$ cat config.mk
export PLATFORM = asap7
export DESIGN_NAME = barrel_out_framer
export DESIGN_NICKNAME = d
export VERILOG_FILES = /design/src/rtl/barrel_pkg.sv /design/src/rtl/framer_fifo.sv /design/src/rtl/barrel_out_framer.sv
export SDC_FILE = /design/constraint.sdc
export NUM_CORES = 1
export LEC_CHECK = 0
export BUFFER_PORTS_ARGS = -buffer_cell BUFx2_ASAP7_75t_R
export CORE_ASPECT_RATIO = 0.8
export CORE_MARGIN = 1
export CORE_UTILIZATION = 41
export CORNER = TC
export DETAILED_ROUTE_END_ITERATION = 10
export HOLD_SLACK_MARGIN = 2.0
export SETUP_SLACK_MARGIN = 20.0
export SLEW_MARGIN = 20
export SYNTH_ARGS = -nofsm -noshare
export SYNTH_HDL_FRONTEND = slang
export SYNTH_SLANG_ARGS = --single-unit
$ cat constraint.sdc
# times in ps, capacitances in fF
create_clock -name clk -period 1140 [get_ports clk]
set_clock_uncertainty 10 [all_clocks]
set_input_delay 342 -clock clk [delete_from_list [all_inputs] [get_ports clk]]
set_output_delay 342 -clock clk [all_outputs]
set_load 1 [all_outputs]
$ cat src/rtl/barrel_pkg.sv
// barrel_pkg
// Constants and types shared by the barrel-projection output path
// (memory interface, math blocks, output framer).
//   BARREL_WIDTH / BARREL_HEIGHT : default active raster size
//   PIXEL_W / pixel_t            : corrected pixel format
package barrel_pkg;

  localparam int BARREL_WIDTH  = 1080;
  localparam int BARREL_HEIGHT = 960;
  localparam int PIXEL_W       = 16;

  typedef logic [PIXEL_W-1:0] pixel_t;

  // Counter width for a raster dimension; never narrower than one bit.
  function automatic int raster_bits(input int extent);
    return (extent > 1) ? $clog2(extent) : 1;
  endfunction

endpackage

$ cat src/rtl/framer_fifo.sv
// framer_fifo
// Synchronous FIFO, read/write pointers plus occupancy count.
// Ports:
//   clk, reset      : clock, synchronous active-high reset (flushes contents)
//   push, wr_data   : write request and data; ignored while full
//   pop             : read request; ignored while empty
//   head            : entry at the read pointer (valid when !empty)
//   full, empty     : occupancy flags, registered-state only
// FIFO_DEPTH must be a power of two so pointers wrap naturally.
module framer_fifo #(
  parameter int DATA_W     = 16,
  parameter int FIFO_DEPTH = 16
) (
  input  logic              clk,
  input  logic              reset,
  input  logic              push,
  input  logic [DATA_W-1:0] wr_data,
  input  logic              pop,
  output logic [DATA_W-1:0] head,
  output logic              full,
  output logic              empty
);

  localparam int AW = $clog2(FIFO_DEPTH);
  localparam int CW = AW + 1;

  logic [DATA_W-1:0] mem_q [FIFO_DEPTH];
  logic [DATA_W-1:0] mem_d [FIFO_DEPTH];
  logic [AW-1:0]     wr_ptr_q, wr_ptr_d;
  logic [AW-1:0]     rd_ptr_q, rd_ptr_d;
  logic [CW-1:0]     count_q, count_d;
  logic              do_push, do_pop;

  assign full    = (count_q == CW'(FIFO_DEPTH));
  assign empty   = (count_q == '0);
  assign head    = mem_q[rd_ptr_q];

  // A full FIFO refuses a push even when a pop frees a slot in the same cycle.
  assign do_push = push && !full;
  assign do_pop  = pop && !empty;

  always_comb begin
    mem_d    = mem_q;
    wr_ptr_d = wr_ptr_q;
    rd_ptr_d = rd_ptr_q;
    count_d  = count_q;
    if (do_push) begin
      mem_d[wr_ptr_q] = wr_data;
      wr_ptr_d        = wr_ptr_q + AW'(1);
    end
    if (do_pop) begin
      rd_ptr_d = rd_ptr_q + AW'(1);
    end
    case ({do_push, do_pop})
      2'b10:   count_d = count_q + CW'(1);
      2'b01:   count_d = count_q - CW'(1);
      default: count_d = count_q;
    endcase
  end

  always_ff @(posedge clk) begin
    if (reset) begin
      wr_ptr_q <= '0;
      rd_ptr_q <= '0;
      count_q  <= '0;
    end else begin
      wr_ptr_q <= wr_ptr_d;
      rd_ptr_q <= rd_ptr_d;
      count_q  <= count_d;
    end
  end

  // Storage needs no reset: it is only observed through a non-empty head.
  always_ff @(posedge clk) begin
    mem_q <= mem_d;
  end

endmodule

$ cat src/rtl/barrel_out_framer.sv
// barrel_out_framer
// Buffers the corrected pixel stream and re-emits it as AXI4-Stream video
// (tuser = start of frame, tlast = end of line) towards the output VDMA.
// Ports:
//   clk, reset                 : clock, synchronous active-high reset
//   s_tdata/s_tvalid/s_tready  : pixel input from the memory interface
//   m_tdata/m_tvalid/m_tready  : AXIS video output
//   m_tuser, m_tlast           : frame start / line end, qualified by m_tvalid
//   frame_done                 : one-cycle pulse after the last pixel of a frame
//   frame_count, stall_cycles  : statistics, present only when the macro
//                                BARREL_FRAMER_STATS_EN is defined
// All outputs derive from registered state; no input-to-output comb paths.
module barrel_out_framer
  import barrel_pkg::*;
#(
  parameter int WIDTH      = BARREL_WIDTH,
  parameter int HEIGHT     = BARREL_HEIGHT,
  parameter int DATA_W     = PIXEL_W,
  parameter int FIFO_DEPTH = 16
) (
  input  logic              clk,
  input  logic              reset,
  input  logic [DATA_W-1:0] s_tdata,
  input  logic              s_tvalid,
  output logic              s_tready,
  output logic [DATA_W-1:0] m_tdata,
  output logic              m_tvalid,
  input  logic              m_tready,
  output logic              m_tuser,
  output logic              m_tlast,
  output logic              frame_done
`ifdef BARREL_FRAMER_STATS_EN
  ,
  output logic [15:0]       frame_count,
  output logic [31:0]       stall_cycles
`endif
);

  localparam int XW = raster_bits(WIDTH);
  localparam int YW = raster_bits(HEIGHT);
  localparam logic [XW-1:0] X_LAST = XW'(WIDTH - 1);
  localparam logic [YW-1:0] Y_LAST = YW'(HEIGHT - 1);

  logic              fifo_full, fifo_empty;
  logic [DATA_W-1:0] fifo_head;
  logic              push, pop;
  logic              x_at_last, y_at_last;

  // Low during reset and for the first edge after it, so s_tready is
  // registered and rises one cycle after reset is released.
  logic              rst_done_q, rst_done_d;
  logic [XW-1:0]     x_q, x_d;
  logic [YW-1:0]     y_q, y_d;
  logic              frame_done_q, frame_done_d;

  framer_fifo #(
    .DATA_W     (DATA_W),
    .FIFO_DEPTH (FIFO_DEPTH)
  ) u_fifo (
    .clk     (clk),
    .reset   (reset),
    .push    (push),
    .wr_data (s_tdata),
    .pop     (pop),
    .head    (fifo_head),
    .full    (fifo_full),
    .empty   (fifo_empty)
  );

  assign s_tready   = rst_done_q && !fifo_full;
  assign m_tvalid   = !fifo_empty;
  // Storage is not reset, so mask the head to keep m_tdata at 0 when idle.
  assign m_tdata    = fifo_empty ? '0 : fifo_head;
  assign push       = s_tvalid && s_tready;
  assign pop        = m_tvalid && m_tready;

  assign x_at_last  = (x_q == X_LAST);
  assign y_at_last  = (y_q == Y_LAST);
  assign m_tuser    = m_tvalid && (x_q == '0) && (y_q == '0);
  assign m_tlast    = m_tvalid && x_at_last;
  assign frame_done = frame_done_q;

  always_comb begin
    rst_done_d   = 1'b1;
    x_d          = x_q;
    y_d          = y_q;
    frame_done_d = pop && x_at_last && y_at_last;
    if (pop) begin
      if (x_at_last) begin
        x_d = '0;
        y_d = y_at_last ? '0 : y_q + YW'(1);
      end else begin
        x_d = x_q + XW'(1);
      end
    end
  end

  always_ff @(posedge clk) begin
    if (reset) begin
      rst_done_q   <= 1'b0;
      x_q          <= '0;
      y_q          <= '0;
      frame_done_q <= 1'b0;
    end else begin
      rst_done_q   <= rst_done_d;
      x_q          <= x_d;
      y_q          <= y_d;
      frame_done_q <= frame_done_d;
    end
  end

`ifdef BARREL_FRAMER_STATS_EN
  logic [15:0] frame_count_q, frame_count_d;
  logic [31:0] stall_cycles_q, stall_cycles_d;

  always_comb begin
    frame_count_d  = frame_count_q;
    stall_cycles_d = stall_cycles_q;
    if (frame_done_q) begin
      frame_count_d = frame_count_q + 16'd1;
    end
    if (m_tvalid && !m_tready && (stall_cycles_q != 32'hFFFF_FFFF)) begin
      stall_cycles_d = stall_cycles_q + 32'd1;
    end
  end

  always_ff @(posedge clk) begin
    if (reset) begin
      frame_count_q  <= '0;
      stall_cycles_q <= '0;
    end else begin
      frame_count_q  <= frame_count_d;
      stall_cycles_q <= stall_cycles_d;
    end
  end

  assign frame_count  = frame_count_q;
  assign stall_cycles = stall_cycles_q;
`endif

endmodule

==> results of run 1 <==
## routing by layer
layer,routed length (um),global-route usage,share of wire,vias to the layer above
M3,1930,0.163,0.46,572
M2,1880,0.222,0.45,7437
M5,79,0.0127,0.019,2
M7,0,0,0,-
M4,328,0.0195,0.078,69
M1,-,-,-,5176
M6,0,0,0,0
## path summary, 6_finish.rpt
path | from | to | slack, ps | depth (start not counted)
hold / removal | y_q[3]$_SDFFE_PP0P_ | y_q[3]$_SDFFE_PP0P_ | 53 | 1
hold reg to reg | y_q[3]$_SDFFE_PP0P_ | y_q[3]$_SDFFE_PP0P_ | 53 | 1
setup reg to reg | u_fifo.count_q[3]$_SDFFE_PP0P_ | u_fifo.mem_q[106]$_DFFE_PP_ | 712 | 6
setup / recovery | u_fifo.rd_ptr_q[1]$_SDFFE_PP0P_ | m_tdata[4] | 214 | 7
## cells in the mapped netlist (10+ instances only)
library cell	number
AND2x2	19
AND3x1	17
AND4x1	10
AND5x1	10
AO21x1	162
AO32x1	17
BUFx2	131
DFFHQNx1	292
INVx1	153
NAND2x1	255
NOR2x1	152
OA211x2	116
OA21x2	145
OR3x1	56
OR5x1	12
XNOR2x2	10
## worst max-delay path, stage by stage, from the launching register on
cell	delay [ps]
DFFHQNx2	55
BUFx3	80
INVx2	127
OA211x2	90
OR3x1	31
OA21x2	19
AO32x1	39
BUFx2	27
## power by group through the flow
stage	Sequential [W]	Combinational (W)	Clock, W
6_report	0.000402	0.000278	0.000211
5_1_grt	0.000404	0.000291	0.000222
4_1_cts	0.000402	0.000279	0.000214
3_5_place_dp	0.000411	0.000277	0
3_3_place_gp	0.000411	0.000277	0
2_1_floorplan	0.000400	0.000244	0
## kinds of logic after synthesis
kind of cell	Yosys count
AOI/OAI and AO/OA	455
buffers and inverters	290
adders and majority gates	2
and+or+nand+nor	544
DFF	292
xor gates and xnor gates	14
## state kept, by name (all words and copies together), names as in the netlist
name	cells
u_fifo.mem_q	256
x_q	11
u_fifo.count_q	5
u_fifo.rd_ptr_q	4
u_fifo.wr_ptr_q	4
frame_done	1
rst_done_q	1
y_q	10
## metrics by stage
step | std cells | power (W) | instance area [sq um] | setup slack, ps | utilization
after floorplan | 1597 | 0.000644 | 200 | 525 | -
after global placement | 1666 | 0.000688 | 199 | 305 | 0.416
after detailed placement | 1666 | 0.000688 | 199 | 310 | 0.416
after CTS | 1692 | 0.000895 | 205 | 213 | 0.429
after global routing | 1692 | 0.000917 | 205 | 193 | 0.429
final | 1692 | 0.000891 | 205 | 214 | 0.429
## final cells by class
| type | count | share of cell area |
|---|---|---|
| Timing Repair Buffer | 61 | 0.0240 |
| Clock buffer | 26 | 0.0296 |
| Multi-Input combinational cell | 1015 | 0.478 |
| Sequential cell | 292 | 0.415 |
| Inverter | 154 | 0.0330 |
| Tap cell | 144 | 0.0205 |
==> flow_summary.ini, run 1 <==
[synthesis]
synth.distinct_cells = 30
synth_seq_cells = 292
synthXorXnorAreaFrac = 0.0112
ys.flop_type = DFFHQNx1
synthTopCellsByArea = DFFHQNx1, NAND2x1, OA21x2
synth_compound_area_frac = 0.233
synthSimpleGateAreaFrac = 0.244
yosysWarnings = 1
syn_avg_cell_area_sq_um = 0.125
async_reset_ff_frac = 0
yosys.area_share.adder = 0.00204
syn_nets = 1619
synth-seq-area-share = 0.426
synthCells = 1597
synth_comb_area_leader = simple AND/OR/NAND/NOR gates
syn_area_sq_um = 200
synth_area_leader_cell = DFFHQNx1
synth_top_cell_area_share = 0.426

[clock_tree]
cts_tree = done
clock_sinks = 292
clk_pin_slew_ps = 17
numCtsBuffers = 17
cts_resized = 0
cts_buffer_depth = 3
insertion_delay_ps = 86
clockRootBuffer = BUFx8
hold_buffers = 0
htreeDepth = 1
post-cts-setup-buffer-count = 0

[floorplan]
die_w_um = 26.7
chipHeight_um = 21.7
rows = 72
core_region_area_sq_um = 479
die_area_sq_um = 580
initial_core_util = 0.418
ios = 41

[cells_and_area]
area_delta_synth_final_pct = 2.63
drive_gt1_frac = 0.252
seqCellArea_sq_um = 85.2
num_antenna_cells = 0
layout_commonest_cell = DFFHQNx1
final_cell_mix = DFFHQNx1, NAND2x1, AO21x1
fillers = 2334
fin_nets = 1563
multi_input_area_sq_um = 98.0

[power_and_ir_drop]
p_sw_w = 0.000269
p_int_w = 0.000621
worst_ir_drop_vdd_mv = 1.30
p_leak_nw = 182
power_density_mw_per_mm2 = 4340
p_sw_frac = 0.302
pwr-share-clk = 0.237
pwr-share-comb = 0.312
seq_power_share = 0.451

[global_routing]
grt_start_max_net_pins = 108
grt_util_all_layers = 0.0854
grt_pass1_vias = 11300
overflow = 0
grt_pass1_wl_um = 6320

[sta]
hold_viol_final = 0
period_share = 0.812
fin_crit_ps = 926
tightest_slew_ps = 259
drv_slew = 0
holdWs_ps = 53.0
rsz0062_at_grt = no
fin_setup_tns_ps = 0
slew_headroom = 0.190
setup_violations = 0
max_freq_mhz = 1080

[worst_setup_path]
required_ps = 788
timing_worst_setup_path_type = register to output pin
cp_max_fo = 68
crit_path_end_kind = output pin
worstPathArrival_ps = 574
cp-start-kind = register

[detailed_routing]
drc = 0
viasPerCell = 7.83
route.vias.total = 13300
drtIter0Drc = 334
wl_um = 4220
ant_nets = 0
dr.pass1.iters = 4
wl_per_cell_um = 2.49

[outcome]
status = finished, final reports clean

[flow_run]
maxCapViolations = 0

[hold_path]
hp-class = register to register

[placement]
dp_hpwl_um = 2420
port_buffers = 40
place_congestion = 0.536
No activity file was read; power rests on OpenSTA's default activity.
==> run 2, diff against run 1 <==
==> constraint.sdc (replaced) <==
# times in ps, capacitances in fF
create_clock -name clk -period 748 [get_ports clk]
set_clock_uncertainty 10 [all_clocks]
set_input_delay 224.4 -clock clk [delete_from_list [all_inputs] [get_ports clk]]
set_output_delay 224.4 -clock clk [all_outputs]
set_load 1 [all_outputs]
==> run 2 against run 1 <==
Net effect: global-route usage decreased by 0.12 points; setup slack got worse by 160 ps; via count decreased by 1.5%; sequential power increased by 50%; final cell count increased by 0.30%; power increased by 55%; wire length decreased by 1.6%; die area unchanged; critical path type unchanged; largest cell class unchanged; largest power group unchanged.
==> flow_summary.ini, run 2 (synthesized netlist as in run 1, its figures left out) <==
[detailed_routing]
wl_m2_um = 1810
wl_per_cell_um = 2.44
m4WireLength_um = 314
drtIter0Drc = 363
wl_um = 4150
dr.pass1.iters = 4
viasPerCell = 7.70
ant_nets = 0
dr.max_layer_used = M5
m3_length_um = 1930
drc = 0
route.vias.total = 13100

[cells_and_area]
layoutNonFillerInstCount = 1697
seqCellArea_sq_um = 85.2
multi_input_area_sq_um = 98.0
top_register = u_fifo.mem_q
largest_reg_flops = 256
final_core_util = 0.431
drive_gt1_frac = 0.254
layout_commonest_cell = DFFHQNx1
num_antenna_cells = 0
fin_nets = 1565
area_delta_synth_final_pct = 3.20
top_regs = u_fifo.mem_q: 256 flops, x_q: 11 flops, y_q: 10 flops
final_cell_mix = DFFHQNx1, NAND2x1, AO21x1
fillers = 2333

[sta]
holdWs_ps = 54.3
rsz0062_at_grt = no
setup_violations = 0
max_freq_mhz = 1450
period_share = 0.922
hold_viol_final = 0
tightest_slew_ps = 213
slew_headroom = 0.333
fin_setup_tns_ps = 0
drv_slew = 0
fin_crit_ps = 690

[floorplan]
rows = 72
die_area_sq_um = 580
ios = 41
core_region_area_sq_um = 479
die_w_um = 26.7
initial_core_util = 0.418
chipHeight_um = 21.7

[power_and_ir_drop]
worst_ir_drop_vdd_mv = 2.29
p_leak_nw = 184
power_density_mw_per_mm2 = 6710

[clock_tree]
post-cts-setup-buffer-count = 0
htreeDepth = 1
insertion_delay_ps = 87
hold_buffers = 0
clk_pin_slew_ps = 16
clock_sinks = 292
numCtsBuffers = 17
cts_resized = 0
cts_tree = done
clockRootBuffer = BUFx8
cts_buffer_depth = 3

[worst_setup_path]
timing_worst_setup_path_type = register to output pin
r2r_end = u_fifo.count_q[3]$_SDFFE_PP0P_
cp-start-kind = register
r2r-start = u_fifo.count_q[3]$_SDFFE_PP0P_
r2r_cells = 10
required_ps = 514
r2r_slack_ps = 329
crit_path_end_kind = output pin
worstPathArrival_ps = 455
cp_max_fo = 123

[placement]
dp_hpwl_um = 2430
place_congestion = 0.552
dp_cells = 1668
port_buffers = 40

[hold_path]
hold_depth = 1
worstHoldStart = y_q[9]$_SDFFE_PP0P_
hp-class = register to register
whs_endpoint = y_q[9]$_SDFFE_PP0P_

[global_routing]
grt_util_all_layers = 0.0841
grt_pass1_wl_um = 6240
overflow = 0
grt_pass1_vias = 11200
grt_start_max_net_pins = 124

[outcome]
status = finished, final reports clean

[flow_run]
maxCapViolations = 0
-- run 2: area by class of cell --
class	count	share of cell area
tap	144	0.0204
clock buffer	26	0.0312
multi-input combinational	1015	0.475
sequential	292	0.413
clock inverter	3	0.00141
inverter	154	0.0328
timing repair buffer	63	0.0262
-- run 2: per-stage QoR --
stage               total power, W  area, sq um  worst slack [ps]
floorplan                 0.000981          200               250
global placement           0.00105          200               175
detailed placement         0.00105          200               175
CTS                        0.00139          206              79.5
global route               0.00142          206              48.2
finish                     0.00138          206              58.4
-- run 2: worst max-delay path, stage by stage (launching register included) --
cell,delay (ps)
DFFHQNx3,94
BUFx24,46
OA211x2,62
OR3x1,30
OA21x2,18
AO32x1,34
BUFx2,24
-- run 2: worst max-delay path by stage --
| stage | from | end | slack (ps) | depth (start not counted) |
|---|---|---|---|---|
| floorplan | u_fifo.rd_ptr_q[0]$_SDFFE_PP0P_ | m_tdata[10] | 250 | 7 |
| global placement | u_fifo.rd_ptr_q[1]$_SDFFE_PP0P_ | m_tdata[3] | 175 | 6 |
| detailed placement | u_fifo.rd_ptr_q[1]$_SDFFE_PP0P_ | m_tdata[3] | 175 | 6 |
| CTS | u_fifo.rd_ptr_q[1]$_SDFFE_PP0P_ | m_tdata[3] | 80 | 6 |
| global route | u_fifo.rd_ptr_q[0]$_SDFFE_PP0P_ | m_tdata[8] | 48 | 6 |
| finish | u_fifo.rd_ptr_q[0]$_SDFFE_PP0P_ | m_tdata[8] | 58 | 6 |
-- run 2: metal layers --
layer	GRT usage	up-vias
M1	-	5182
M6	0	0
M7	0	-
M4	0.0190	69
M3	0.163	543
M2	0.215	7268
M5	0.0137	0
-- run 2: where the power goes --
part	total, W	internal (W)	switching [W]
Combinational	0.000438	0.000230	0.000209
Clock	0.000343	0.000180	0.000163
Sequential	0.000602	0.000553	0.0000491
==> run 3, diff against run 2 <==
--- a/config.mk
+++ b/config.mk
@@ -5,6 +5,7 @@
 export SDC_FILE = /design/constraint.sdc
 export NUM_CORES = 1
 export LEC_CHECK = 0
+export ABC_CLOCK_PERIOD_IN_PS = 748
 export BUFFER_PORTS_ARGS = -buffer_cell BUFx2_ASAP7_75t_R
 export CORE_ASPECT_RATIO = 0.8
 export CORE_MARGIN = 1
==> constraint.sdc (replaced) <==
# times in ps, capacitances in fF
create_clock -name clk -period 748 [get_ports clk]
set_clock_uncertainty 10 [all_clocks]
set_input_delay 149.6 -clock clk [delete_from_list [all_inputs] [get_ports clk]]
set_output_delay 149.6 -clock clk [all_outputs]
set_load 1 [all_outputs]
==> run 3 against run 2 <==
Net effect: global-route usage grew 0.23 points; largest power group unchanged; core utilization grew 0.052 points; critical path type unchanged; sequential power grew 1%; largest cell class unchanged; design area grew 0.12%.
==> flow_summary.ini, run 3 (synthesized netlist as in run 1, its figures left out) <==
[outcome]
status = finished, final reports clean

[cells_and_area]
num_antenna_cells = 0
seqCellArea_sq_um = 85.2
drive_gt1_frac = 0.255
top_register = u_fifo.mem_q
largest_reg_flops = 256
multi_input_area_sq_um = 98.0
top_regs = u_fifo.mem_q: 256 flops, x_q: 11 flops, y_q: 10 flops
final_core_util = 0.431
final_area_sq_um = 206
area_delta_synth_final_pct = 3.32
fillers = 2323
final_cell_mix = DFFHQNx1, NAND2x1, AO21x1
fin_nets = 1567
layout_commonest_cell = DFFHQNx1

[power_and_ir_drop]
finalPower_w = 0.00139
pwr-share-clk = 0.251
seq_power_share = 0.439
worst_ir_drop_vdd_mv = 2.74
p_leak_nw = 184
pwr-share-comb = 0.310
power_density_mw_per_mm2 = 6720
p_sw_w = 0.000421
p_sw_frac = 0.304
p_int_w = 0.000966

[detailed_routing]
wl_um = 4210
drtIter0Drc = 262
dr.pass1.iters = 4
wl_per_cell_um = 2.48
viasPerCell = 7.82
ant_nets = 0
route.vias.total = 13300
drc = 0

[sta]
setup_violations = 0
period_share = 0.873
fin_setup_tns_ps = 0
fin_crit_ps = 653
drv_slew = 0
slew_headroom = 0.294
hold_viol_final = 0
holdWs_ps = 53.0
tightest_slew_ps = 226
rsz0062_at_grt = no
max_freq_mhz = 1530

[global_routing]
grt_start_max_net_pins = 73
grt_util_all_layers = 0.0864
overflow = 0
grt_pass1_vias = 11300
grt_pass1_wl_um = 6380

[floorplan]
chipHeight_um = 21.7
die_w_um = 26.7
die_area_sq_um = 580
ios = 41
core_region_area_sq_um = 479
rows = 72
initial_core_util = 0.418

[placement]
dp_hpwl_um = 2440
dpl_cell_area_sq_um = 200
place_congestion = 0.544
port_buffers = 40

[clock_tree]
post-cts-setup-buffer-count = 0
cts_tree = done
hold_buffers = 0
htreeDepth = 1
cts_resized = 0
numCtsBuffers = 17
clockRootBuffer = BUFx8
clk_pin_slew_ps = 17
clock_sinks = 292
insertion_delay_ps = 89
cts_buffer_depth = 3

[worst_setup_path]
cp_slowest_cell = DFFHQNx3
cp-start-kind = register
crit_path_end_kind = output pin
crit_chain = BUFx10 > NAND2x1 > OA211x2 > OR3x1 > OA21x2 > AO32x1 > BUFx2
timing_worst_setup_path_type = register to output pin
worstPathArrival_ps = 493
cpPeakStageDelay_ps = 135
required_ps = 588
cp_max_fo = 72

[flow_run]
maxCapViolations = 0

[hold_path]
hp-class = register to register
[run 3: cell count changes in the layout (fill, tap and decap cells not counted), sizes merged]
cell	before	now
BUF	89	91
[run 3: critical path, delay by kind of cell, from the launching register on]
family	cells	cell delay, ps
and+or+nand+nor	2	46
buffers and inverters	2	87
AOI/OAI and AO/OA	3	90
DFF	1	135
[run 3: path summary, 6_finish.rpt]
kind                                                      start                           to  slack [ps]  cells past startpoint
worst max-delay path            u_fifo.rd_ptr_q[0]$_SDFFE_PP0P_                   m_tdata[6]          95                      7
worst max register to register   u_fifo.count_q[3]$_SDFFE_PP0P_  u_fifo.mem_q[122]$_DFFE_PP_         309                      6
worst min-delay path                        y_q[3]$_SDFFE_PP0P_          y_q[3]$_SDFFE_PP0P_          53                      1
worst min register to register              y_q[3]$_SDFFE_PP0P_          y_q[3]$_SDFFE_PP0P_          53                      1
[run 3: final cells by class]
class                           count  area share
Multi-Input combinational cell   1015       0.474
Sequential cell                   292       0.413
Inverter                          154      0.0328
Clock buffer                       26      0.0318
Timing Repair Buffer               65      0.0267
Tap cell                          144      0.0203
Clock inverter                      3     0.00141
[run 3: routing by layer]
metal,vias up,global-route usage,routed length (um)
M1,5186,-,-
M2,7423,0.229,1900
M3,604,0.160,1860
M4,72,0.0188,339
M5,0,0.0164,114
M6,0,0,0
M7,-,0,0
[run 3: power groups by stage]
stage / sequential, W / clock (W) / combinational (W)
after floorplan: 0.000609 / 0 / 0.000371
after global placement: 0.000625 / 0 / 0.000428
after detailed placement: 0.000625 / 0 / 0.000429
after CTS: 0.000610 / 0.000353 / 0.000431
after global routing: 0.000613 / 0.000366 / 0.000454
final: 0.000609 / 0.000348 / 0.000430
[run 3: per-stage QoR]
step	cells	worst slack (ps)
after floorplan	1597	325
after global placement	1668	210
after detailed placement	1670	210
after CTS	1699	112
after global routing	1699	86.9
final	1699	95.4
